**config.mk**
```make
export PLATFORM = ihp-sg13g2
export DESIGN_NAME = ras_update_ctrl
export DESIGN_NICKNAME = d
export VERILOG_FILES = /design/src/rtl/ras_update_ctrl_pkg.sv /design/src/rtl/ras_update_ctrl.sv
export SDC_FILE = /design/constraint.sdc
export NUM_CORES = 1
export LEC_CHECK = 0
export BUFFER_PORTS_ARGS = -buffer_cell sg13g2_buf_2
export CAP_MARGIN = 0
export CORE_UTILIZATION = 33
export CTS_BUF_LIST = sg13g2_buf_8
export DETAILED_ROUTE_END_ITERATION = 10
export PLACE_DENSITY = 0.67
export RECOVER_POWER = 100
export SLEW_MARGIN = 25
export SYNTH_ARGS = -nofsm -noshare
export SYNTH_HDL_FRONTEND = slang
export SYNTH_SLANG_ARGS = --single-unit
export TNS_END_PERCENT = 1
```
**constraint.sdc**
```tcl
create_clock -name clk -period 1.5 [get_ports clk]
set_input_delay 0.3 -clock clk [delete_from_list [all_inputs] [get_ports clk]]
set_output_delay 0.3 -clock clk [all_outputs]
set_load 0.03 [all_outputs]
```
**src/rtl/ras_update_ctrl_pkg.sv**
```systemverilog
// Shared types and constants for the RAS update controller.
package ras_update_ctrl_pkg;

  typedef enum logic [0:0] {
    NORMAL  = 1'b0,
    RECOVER = 1'b1
  } ras_ctrl_state_t;

  localparam logic [31:0] RAS_RETURN_OFFSET = 32'd4;

  // Core-wide speculative branch ID budget.
  localparam int CVA5_MAX_IDS = 8;

endpackage

```
**src/rtl/ras_update_ctrl.sv**
```systemverilog
// Fetch-stage RAS command generator: registered push/pop/checkpoint commands,
// in-flight speculative branch tracking and a one-cycle post-flush recovery window.
module ras_update_ctrl
  import ras_update_ctrl_pkg::*;
#(
  parameter int MAX_IDS = CVA5_MAX_IDS,
  parameter int CNT_W   = $clog2(MAX_IDS + 1)
) (
  input  logic             clk,
  input  logic             rst,
  input  logic             fetch_valid,
  input  logic [31:0]      fetch_pc,
  input  logic             bp_hit,
  input  logic             bp_is_call,
  input  logic             bp_is_return,
  input  logic             bp_is_branch,
  input  logic             fetch_flush,
  input  logic             early_flush,
  input  logic             branch_resolved,
  output logic             ras_push,
  output logic             ras_pop,
  output logic [31:0]      ras_new_addr,
  output logic             ras_branch_fetched,
  output logic             ras_branch_retired,
  output logic             branch_stall,
  output logic [CNT_W-1:0] inflight_count
);

  ras_ctrl_state_t  state_q, state_d;
  logic [CNT_W-1:0] cnt_q, cnt_d;
  logic             push_q, push_d;
  logic             pop_q, pop_d;
  logic             fetched_q, fetched_d;
  logic             retired_q, retired_d;
  logic [31:0]      addr_q, addr_d;

  logic flush_s;
  logic accept_s;
  logic retire_s;
  logic inc_s;

  assign flush_s  = fetch_flush | early_flush;
  assign accept_s = fetch_valid & bp_hit & ~branch_stall & (state_q == NORMAL) & ~flush_s;
  assign retire_s = branch_resolved & (cnt_q != '0) & (state_q == NORMAL) & ~flush_s;
  assign inc_s    = accept_s & bp_is_branch;

  always_comb begin
    state_d   = NORMAL;
    cnt_d     = cnt_q;
    push_d    = accept_s & bp_is_call;
    pop_d     = accept_s & bp_is_return;
    fetched_d = inc_s;
    retired_d = retire_s;
    addr_d    = addr_q;

    if (accept_s && bp_is_call) begin
      addr_d = fetch_pc + RAS_RETURN_OFFSET;
    end else begin
      addr_d = addr_q;
    end

    // A flush discards every in-flight checkpoint, including one accepted this cycle.
    if (flush_s) begin
      state_d = RECOVER;
      cnt_d   = '0;
    end else begin
      state_d = NORMAL;
      case ({inc_s, retire_s})
        2'b10:   cnt_d = cnt_q + CNT_W'(1);
        2'b01:   cnt_d = cnt_q - CNT_W'(1);
        default: cnt_d = cnt_q;
      endcase
    end
  end

  always_ff @(posedge clk or posedge rst) begin
    if (rst) begin
      state_q   <= NORMAL;
      cnt_q     <= '0;
      push_q    <= 1'b0;
      pop_q     <= 1'b0;
      fetched_q <= 1'b0;
      retired_q <= 1'b0;
      addr_q    <= 32'd0;
    end else begin
      state_q   <= state_d;
      cnt_q     <= cnt_d;
      push_q    <= push_d;
      pop_q     <= pop_d;
      fetched_q <= fetched_d;
      retired_q <= retired_d;
      addr_q    <= addr_d;
    end
  end

  assign ras_push           = push_q;
  assign ras_pop            = pop_q;
  assign ras_new_addr       = addr_q;
  assign ras_branch_fetched = fetched_q;
  assign ras_branch_retired = retired_q;
  assign inflight_count     = cnt_q;
  assign branch_stall       = (cnt_q == CNT_W'(MAX_IDS));

endmodule

```
# Word level (Yosys, flattened, before mapping)
# Index checks and enable logic that the tools add are counted.
# totals
regBits	41
output_inout_bits	41
# op_classes
n_addsub	3
n_eq_ne	3
muxes	3
n_bitwise	14
n_reduce_logical	3
# op_table
cell	n
$add A32 B3 Y32 const B	1
$and A1 B1 Y1	10
$pmux W4 S2	1
$add A4 B1 Y4 const B	1
$eq A4 B4 Y1 const B	1
$mux W4	1
$reduce_bool A4 Y1	1
$sub A4 B1 Y4 const B	1
$not A1 Y1	3
$reduce_bool A3 Y1	1
$eq A2 B1 Y1 const B	1
$eq A2 B2 Y1 const B	1
$logic_and A1 B1 Y1	1
$mux W1	1
$or A1 B1 Y1	1

# Depth between registers and ports, before layout
# Gate-level depths: netlist of the first run.
# depth
ltp_word	9
depth_mapped	8
mapped_depth_nobuf	6

# Least setup slack after synthesis of the first run
# OpenSTA, ideal clock, no wires.
# synth_path
path_kind	input port to flip-flop
from	input fetch_pc[5]
to	register addr_q[16] (netlist: ras_new_addr[16])
setup_time_ns	0.128
arrival_ns	1.102
path_slack_ns	0.269
stages	7
cell_sequence	nand4_1 buf_4 nor3_2 buf_8 nand4_1 xor2_1 o21ai_1
# synth_between
elab_chain_cells	1
# synth_lines
element	line	source
from (decl)	ras_update_ctrl.sv:12	input logic [31:0] fetch_pc,
$add A32 B3 Y32	ras_update_ctrl.sv:57	addr_d = fetch_pc + RAS_RETURN_OFFSET;
to (signal assigned)	ras_update_ctrl.sv:92	addr_q <= addr_d;
to (decl)	ras_update_ctrl.sv:35	logic [31:0] addr_q, addr_d;
# Every way passes these cells.
# A chain may end at the register's enable or synchronous reset.

# Worst setup path after layout of the first run
# layout_path
from	input fetch_pc[4]
to	register addr_q[24] (netlist: ras_new_addr[24])
# Same word-level chain as after synthesis.

==> impl_metrics.yaml, run 1 <==
cts:
  numCtsBuffers: 9
  clk_pin_slew_worst_paths_ps: 30
  cts.sinks: 41
  cts_tree: "done"
  cts_root_buf: "buf_8"
  cts_resized: 0
  cts_hold_buffers: 0
  htreeDepth: 3
  cts_setup_buffers: 0
  clockBufferDepth: 2
  insertion_delay_ps: 170
pwr:
  p_leak_uw: 0.4300
  ir_worst_vdd_v: 0.006665
  powerDensity_nw_per_um2: 551.7
global_route:
  grt_start_max_net_pins: 9
  antenna_found_initial: 0
  grt_overflow: 0
  grt_pass1_vias: 1978
  grt_pass1_wl_mm: 12.77
  track_usage_pct: 5.434
final_layout:
  fill_cells: 764
  drive_above_1_share_pct: 15.71
  fin_area_um2: 4997
  finalNetCount: 387
  diodes: 0
  finalNonFillerCells: 350
  area_growth_pct: 24.28
  postLayoutCoreUtil_pct: 42.95
timing:
  finClkSkew_ps: 1.882
  hold_ws_ps: 278.8
  final.period_utilization_pct: 87.21
  drv_fanout: 0
  worst-slew-pin-transition_ps: 313.9
  setup_violations: 0
  setup_tns_ps: 0
  maxSlewHeadroom_pct: 87.48
  rsz0062_at_grt: "no"
  report.final.slew_viol_count: 0
  fin_crit_ps: 1308
  hold_viol: 0
  fmax_mhz: 764.4
placed_design:
  hpwl_mm: 6.940
  dpl.cell_count: 334
  placed_area_um2: 4873
  place.gp.congestion: 0.5129
  numPortBuffers: 82
setup_path:
  worstPathMaxFanout: 8
  startpoint_type: "input port"
  worstPathRequired_ps: 1540
  worstPathArrival_ps: 1350
  critPathKind: "in2reg"
  end_kind: "flip-flop"
logic_synthesis:
  synthTopCellsByArea: "dfrbpq_1, nand2_1, xor2_1"
  yosysTopAreaCell: "dfrbpq_1"
  avgSynthCellArea_um2: 16.82
  yosysUniqueCellTypes: 28
  yosysTopAreaCellShare_pct: 49.95
  syn-num-nets: 281
  syn-cell-area_um2: 4021
  synth.top_cells.by_count: "nand2_1, dfrbpq_1, o21ai_1, xor2_1, nand3_1"
  ys_warn_count: 1
  yosysMostFrequentCell: "nand2_1"
  synthFlopType: "dfrbpq_1"
  ys_seq_elements: 41
  synthCells: 239
  ys_seq_area_share_pct: 49.95
floorplanning:
  die_y_um: 145.4
  pin_count: 83
  core_um2: 11630
  rows: 28
  die-area_um2: 21140
  die_w_um: 145.4
  initial_core_util_pct: 34.56
  n_tap_cell: 0
drt:
  num_vias: 1933
  wl_per_cell_um: 23.36
  dr.pass1.iters: 4
  viasPerCell: 5.523
  drtAntennaViolNets: 0
  drt_iter0_drc: 71
  drc_errors: 0
  wl_mm: 8.177
min_path:
  hold_class: "in2reg"
status:
  outcome: "complete, no violations"
run:
  drv_cap: 0
## path summary, 6_finish.rpt
| check | endpoint | cells past startpoint | slack (ps) | from |
|---|---|---|---|---|
| setup / recovery | ras_new_addr[24]$_DFFE_PP0P_ | 8 | 190 | fetch_pc[4] |
| hold / removal | ras_pop$_DFF_PP0_ | 2 | 280 | bp_is_return |
| setup reg to reg | ras_new_addr[0]$_DFFE_PP0P_ | 6 | 220 | inflight_count[3]$_DFFE_PP0P_ |
| hold reg to reg | ras_new_addr[25]$_DFFE_PP0P_ | 2 | 280 | ras_new_addr[25]$_DFFE_PP0P_ |
| max in group asynchronous | ras_new_addr[8]$_DFFE_PP0P_ | 4 | 460 | rst |
| min in group asynchronous | ras_new_addr[24]$_DFFE_PP0P_ | 2 | 480 | rst |
## layout make-up
cell class,count,area (µm²),share of cell area (%)
clock buffer,9,212.3,4.248
timing repair buffer,105,851.0,17.03
inverter,9,50.80,1.017
multi-input combinational,179,1836,36.75
clock inverter,7,38.10,0.7625
sequential,41,2009,40.20
## logic make-up after synthesis
kind of cell / count (synthesis) / synth area share, %
AOI/OAI and AO/OA: 33 / 7.671
xor gates and xnor gates: 29 / 10.47
buffers and inverters: 19 / 4.152
DFF: 41 / 49.95
muxes: 7 / 3.159
and+or+nand+nor: 110 / 24.59
## critical path: stages
cell     delay, ps
buf_2           70
nand4_1        110
buf_1          170
nor3_2         210
buf_8          130
nand4_1        130
xor2_1         130
o21ai_1         90
## cell usage in the layout, fill, tap and decap left out, drive strengths merged
cell type,netlist,routed
dfrbpq,41,41
and2,8,8
nor2,11,11
xnor2,9,9
nand2,42,42
o21ai,29,29
a21oi,3,3
nand4,15,15
buf,10,114
xor2,20,20
a21o,1,1
and3,3,3
inv,9,16
nor2b,2,2
nor3,3,3
nor4,5,5
nand3,17,17
mux2,7,7
nand2b,2,2
or4,2,2
## metrics by stage
stage	setup WS [ps]	power (µW)
3_3_place_gp	58.35	2064
4_1_cts	227.7	2823
5_1_grt	97.35	2860
3_5_place_dp	42.36	2071
2_1_floorplan	269.3	1882
6_report	191.9	2757
## registers in the layout, summed over array words and instances, names as in the netlist
| register | flops |
|---|---|
| ras_pop | 1 |
| ras_push | 1 |
| ras_branch_fetched | 1 |
| state_q | 1 |
| ras_branch_retired | 1 |
| ras_new_addr | 32 |
| inflight_count | 4 |
## routing by layer
| layer | vias to the layer above | wire length [µm] | track usage (%) |
|---|---|---|---|
| Metal4 | 0 | 161 | 0 |
| Metal1 | 1070 | - | - |
| Metal3 | 31 | 3570 | 7.968 |
| Metal5 | - | 0 | 0 |
| Metal2 | 832 | 4444 | 14.61 |
## power by group
group / switching (µW) / internal, µW
Sequential: 34.2 / 1630
Clock: 287 / 454
Combinational: 233 / 113
(Power assumes the default switching activity.)
==> run 2, diff against run 1 <==
Settings changed: SETUP_SLACK_MARGIN from default to 0.4.
==> run 2 against run 1 <==
Combinational power rose by 1%; first-iteration DRC count up 11%; register-to-register slack better by 20 ps; sequential cell count unchanged; setup slack improved by 49 ps; via count decreased by 0.16%; clock skew hardly changed; routed wire length grew 4.5%; hold slack lost 1.9 ps.
==> impl_metrics.yaml, run 2 (synthesized netlist as in run 1, its figures left out) <==
floorplanning:
  die_w_um: 145.4
  die_y_um: 145.4
  n_tap_cell: 0
  pin_count: 83
  initial_core_util_pct: 34.56
  rows: 28
  die-area_um2: 21140
  core_um2: 11630
pwr:
  ir_worst_vdd_v: 0.005613
  powerDensity_nw_per_um2: 545.8
  p_leak_uw: 0.4283
setup_path:
  reg2reg_to: "ras_new_addr[14]$_DFFE_PP0P_"
  critPathTopFamily: "simple AND/OR/NAND/NOR gates"
  startpoint_type: "input port"
  endpoint: "ras_new_addr[30]$_DFFE_PP0P_"
  worst-path-stages: 8
  worstPathMaxFanout: 6
  critPathSlowestCell: "nor4_1"
  worstPathArrival_ps: 1310
  worstPathRequired_ps: 1550
  startpoint: "fetch_pc[3]"
  end_kind: "flip-flop"
  rrSetupSlack_ps: 240
  cp_slowest_stage_delay_ps: 210
  worstReg2RegStart: "inflight_count[1]$_DFFE_PP0P_"
  crit_chain: "buf_2 > nand4_1 > buf_1 > nor4_1 > buf_1 > nand3_1 > or4_1 > nand4_1"
  critPathKind: "in2reg"
  reg2reg_depth: 8
  cp_num_buf_inv: 3
global_route:
  antenna_found_initial: 0
  track_usage_pct: 5.636
  grt_overflow: 0
  grt_pass1_vias: 2073
  grt_start_max_net_pins: 9
  grt_pass1_wl_mm: 13.22
timing:
  finClkSkew_ps: 2.032
  hold_viol: 0
  fmax_mhz: 794.5
  fin_crit_ps: 1259
  setup_violations: 0
  setup_tns_ps: 0
  final.period_utilization_pct: 83.91
  maxSlewHeadroom_pct: 90.45
  report.final.slew_viol_count: 0
  rsz0062_at_grt: "yes"
  worst-slew-pin-transition_ps: 239.5
  drv_fanout: 0
placed_design:
  place.gp.congestion: 0.5271
  hpwl_mm: 7.112
  placed_area_um2: 4846
  numPortBuffers: 82
drt:
  wl_per_cell_um: 23.86
  drc_errors: 0
  drt_iter0_drc: 79
  dr.pass1.iters: 4
  viasPerCell: 5.391
  num_vias: 1930
  wl_mm: 8.541
  drtAntennaViolNets: 0
final_layout:
  finalNetCount: 395
  fin_area_um2: 5053
  multiInputGateArea_um2: 1836
  drive_above_1_share_pct: 16.48
  area_growth_pct: 25.68
  final_common_cell: "buf_1"
  fill_cells: 757
  seq_area_um2: 2010
  layout_common_cells: "buf_1, buf_2, nand2_1"
  diodes: 0
  largest_reg_flops: 32
run:
  drv_cap: 0
cts:
  cts_hold_buffers: 0
  htreeDepth: 3
  numCtsBuffers: 9
  cts_tree: "done"
  insertion_delay_ps: 170
  cts.sinks: 41
  clk_pin_slew_worst_paths_ps: 30
  clockBufferDepth: 2
  cts_root_buf: "buf_8"
min_path:
  hold_class: "in2reg"
status:
  outcome: "complete, no violations"
-- run 2: cell types whose count changed in the layout (fill, tap and decap cells not counted), sizes merged --
| cell | before | now |
|---|---|---|
| buf | 114 | 122 |
-- run 2: worst min-delay path by stage --
stage | startpoint | to | cells after the start
5_1_grt | bp_is_return | ras_pop$_DFF_PP0_ | 2
3_3_place_gp | ras_new_addr[8]$_DFFE_PP0P_ | ras_new_addr[8]$_DFFE_PP0P_ | 2
2_1_floorplan | ras_new_addr[3]$_DFFE_PP0P_ | ras_new_addr[3]$_DFFE_PP0P_ | 2
6_report | bp_is_return | ras_pop$_DFF_PP0_ | 2
3_5_place_dp | ras_new_addr[16]$_DFFE_PP0P_ | ras_new_addr[16]$_DFFE_PP0P_ | 2
4_1_cts | bp_is_return | ras_pop$_DFF_PP0_ | 2
-- run 2: stage by stage --
step,hold slack [ps],instances,total power [µW],utilization [%],worst slack (ps)
2_1_floorplan,351.4,239,1881,-,292.9
3_3_place_gp,271.3,336,2060,41.66,50.02
3_5_place_dp,275.5,336,2066,41.66,31.51
4_1_cts,268.1,356,2822,44.31,304.0
5_1_grt,264.5,358,2870,43.43,108.0
6_report,276.9,358,2758,43.43,241.3
-- run 2: cell type report --
class                   count  share of cell area, %
multi-input cells         179                  36.34
inverters                   9                  1.005
clock buffers               9                  4.201
repair buffers            113                  17.92
flip-flops and latches     41                  39.78
clock inverters             7                 0.7540
-- run 2: where the power goes --
group	internal (µW)	total [µW]	switching, µW
combinational	114	350	236
clock	454	740	285
sequential	1630	1670	33.3
total	2200	2760	554
-- run 2: worst reg2reg max path, delay by kind of cell, from the launching register on --
family / cells / stage delay (ps)
buffers and inverters: 3 / 390
AND/OR/NAND/NOR: 3 / 300
AO/OA/AOI/OAI: 2 / 230
flip-flops: 1 / 210
-- run 2: what timing repair did --
item                       CTS  global route
setup buffers                4             2
setup endpoints to repair   36            38
gates resized for setup      9             1
pin swaps                    2             1
-- run 2: metal layers --
layer / wire length [µm] / up-vias / global-route usage (%)
Metal5: 0 / - / 0
Metal4: 64 / 0 / 0
Metal3: 3600 / 15 / 8.329
Metal2: 4876 / 834 / 15.06
Metal1: - / 1081 / -
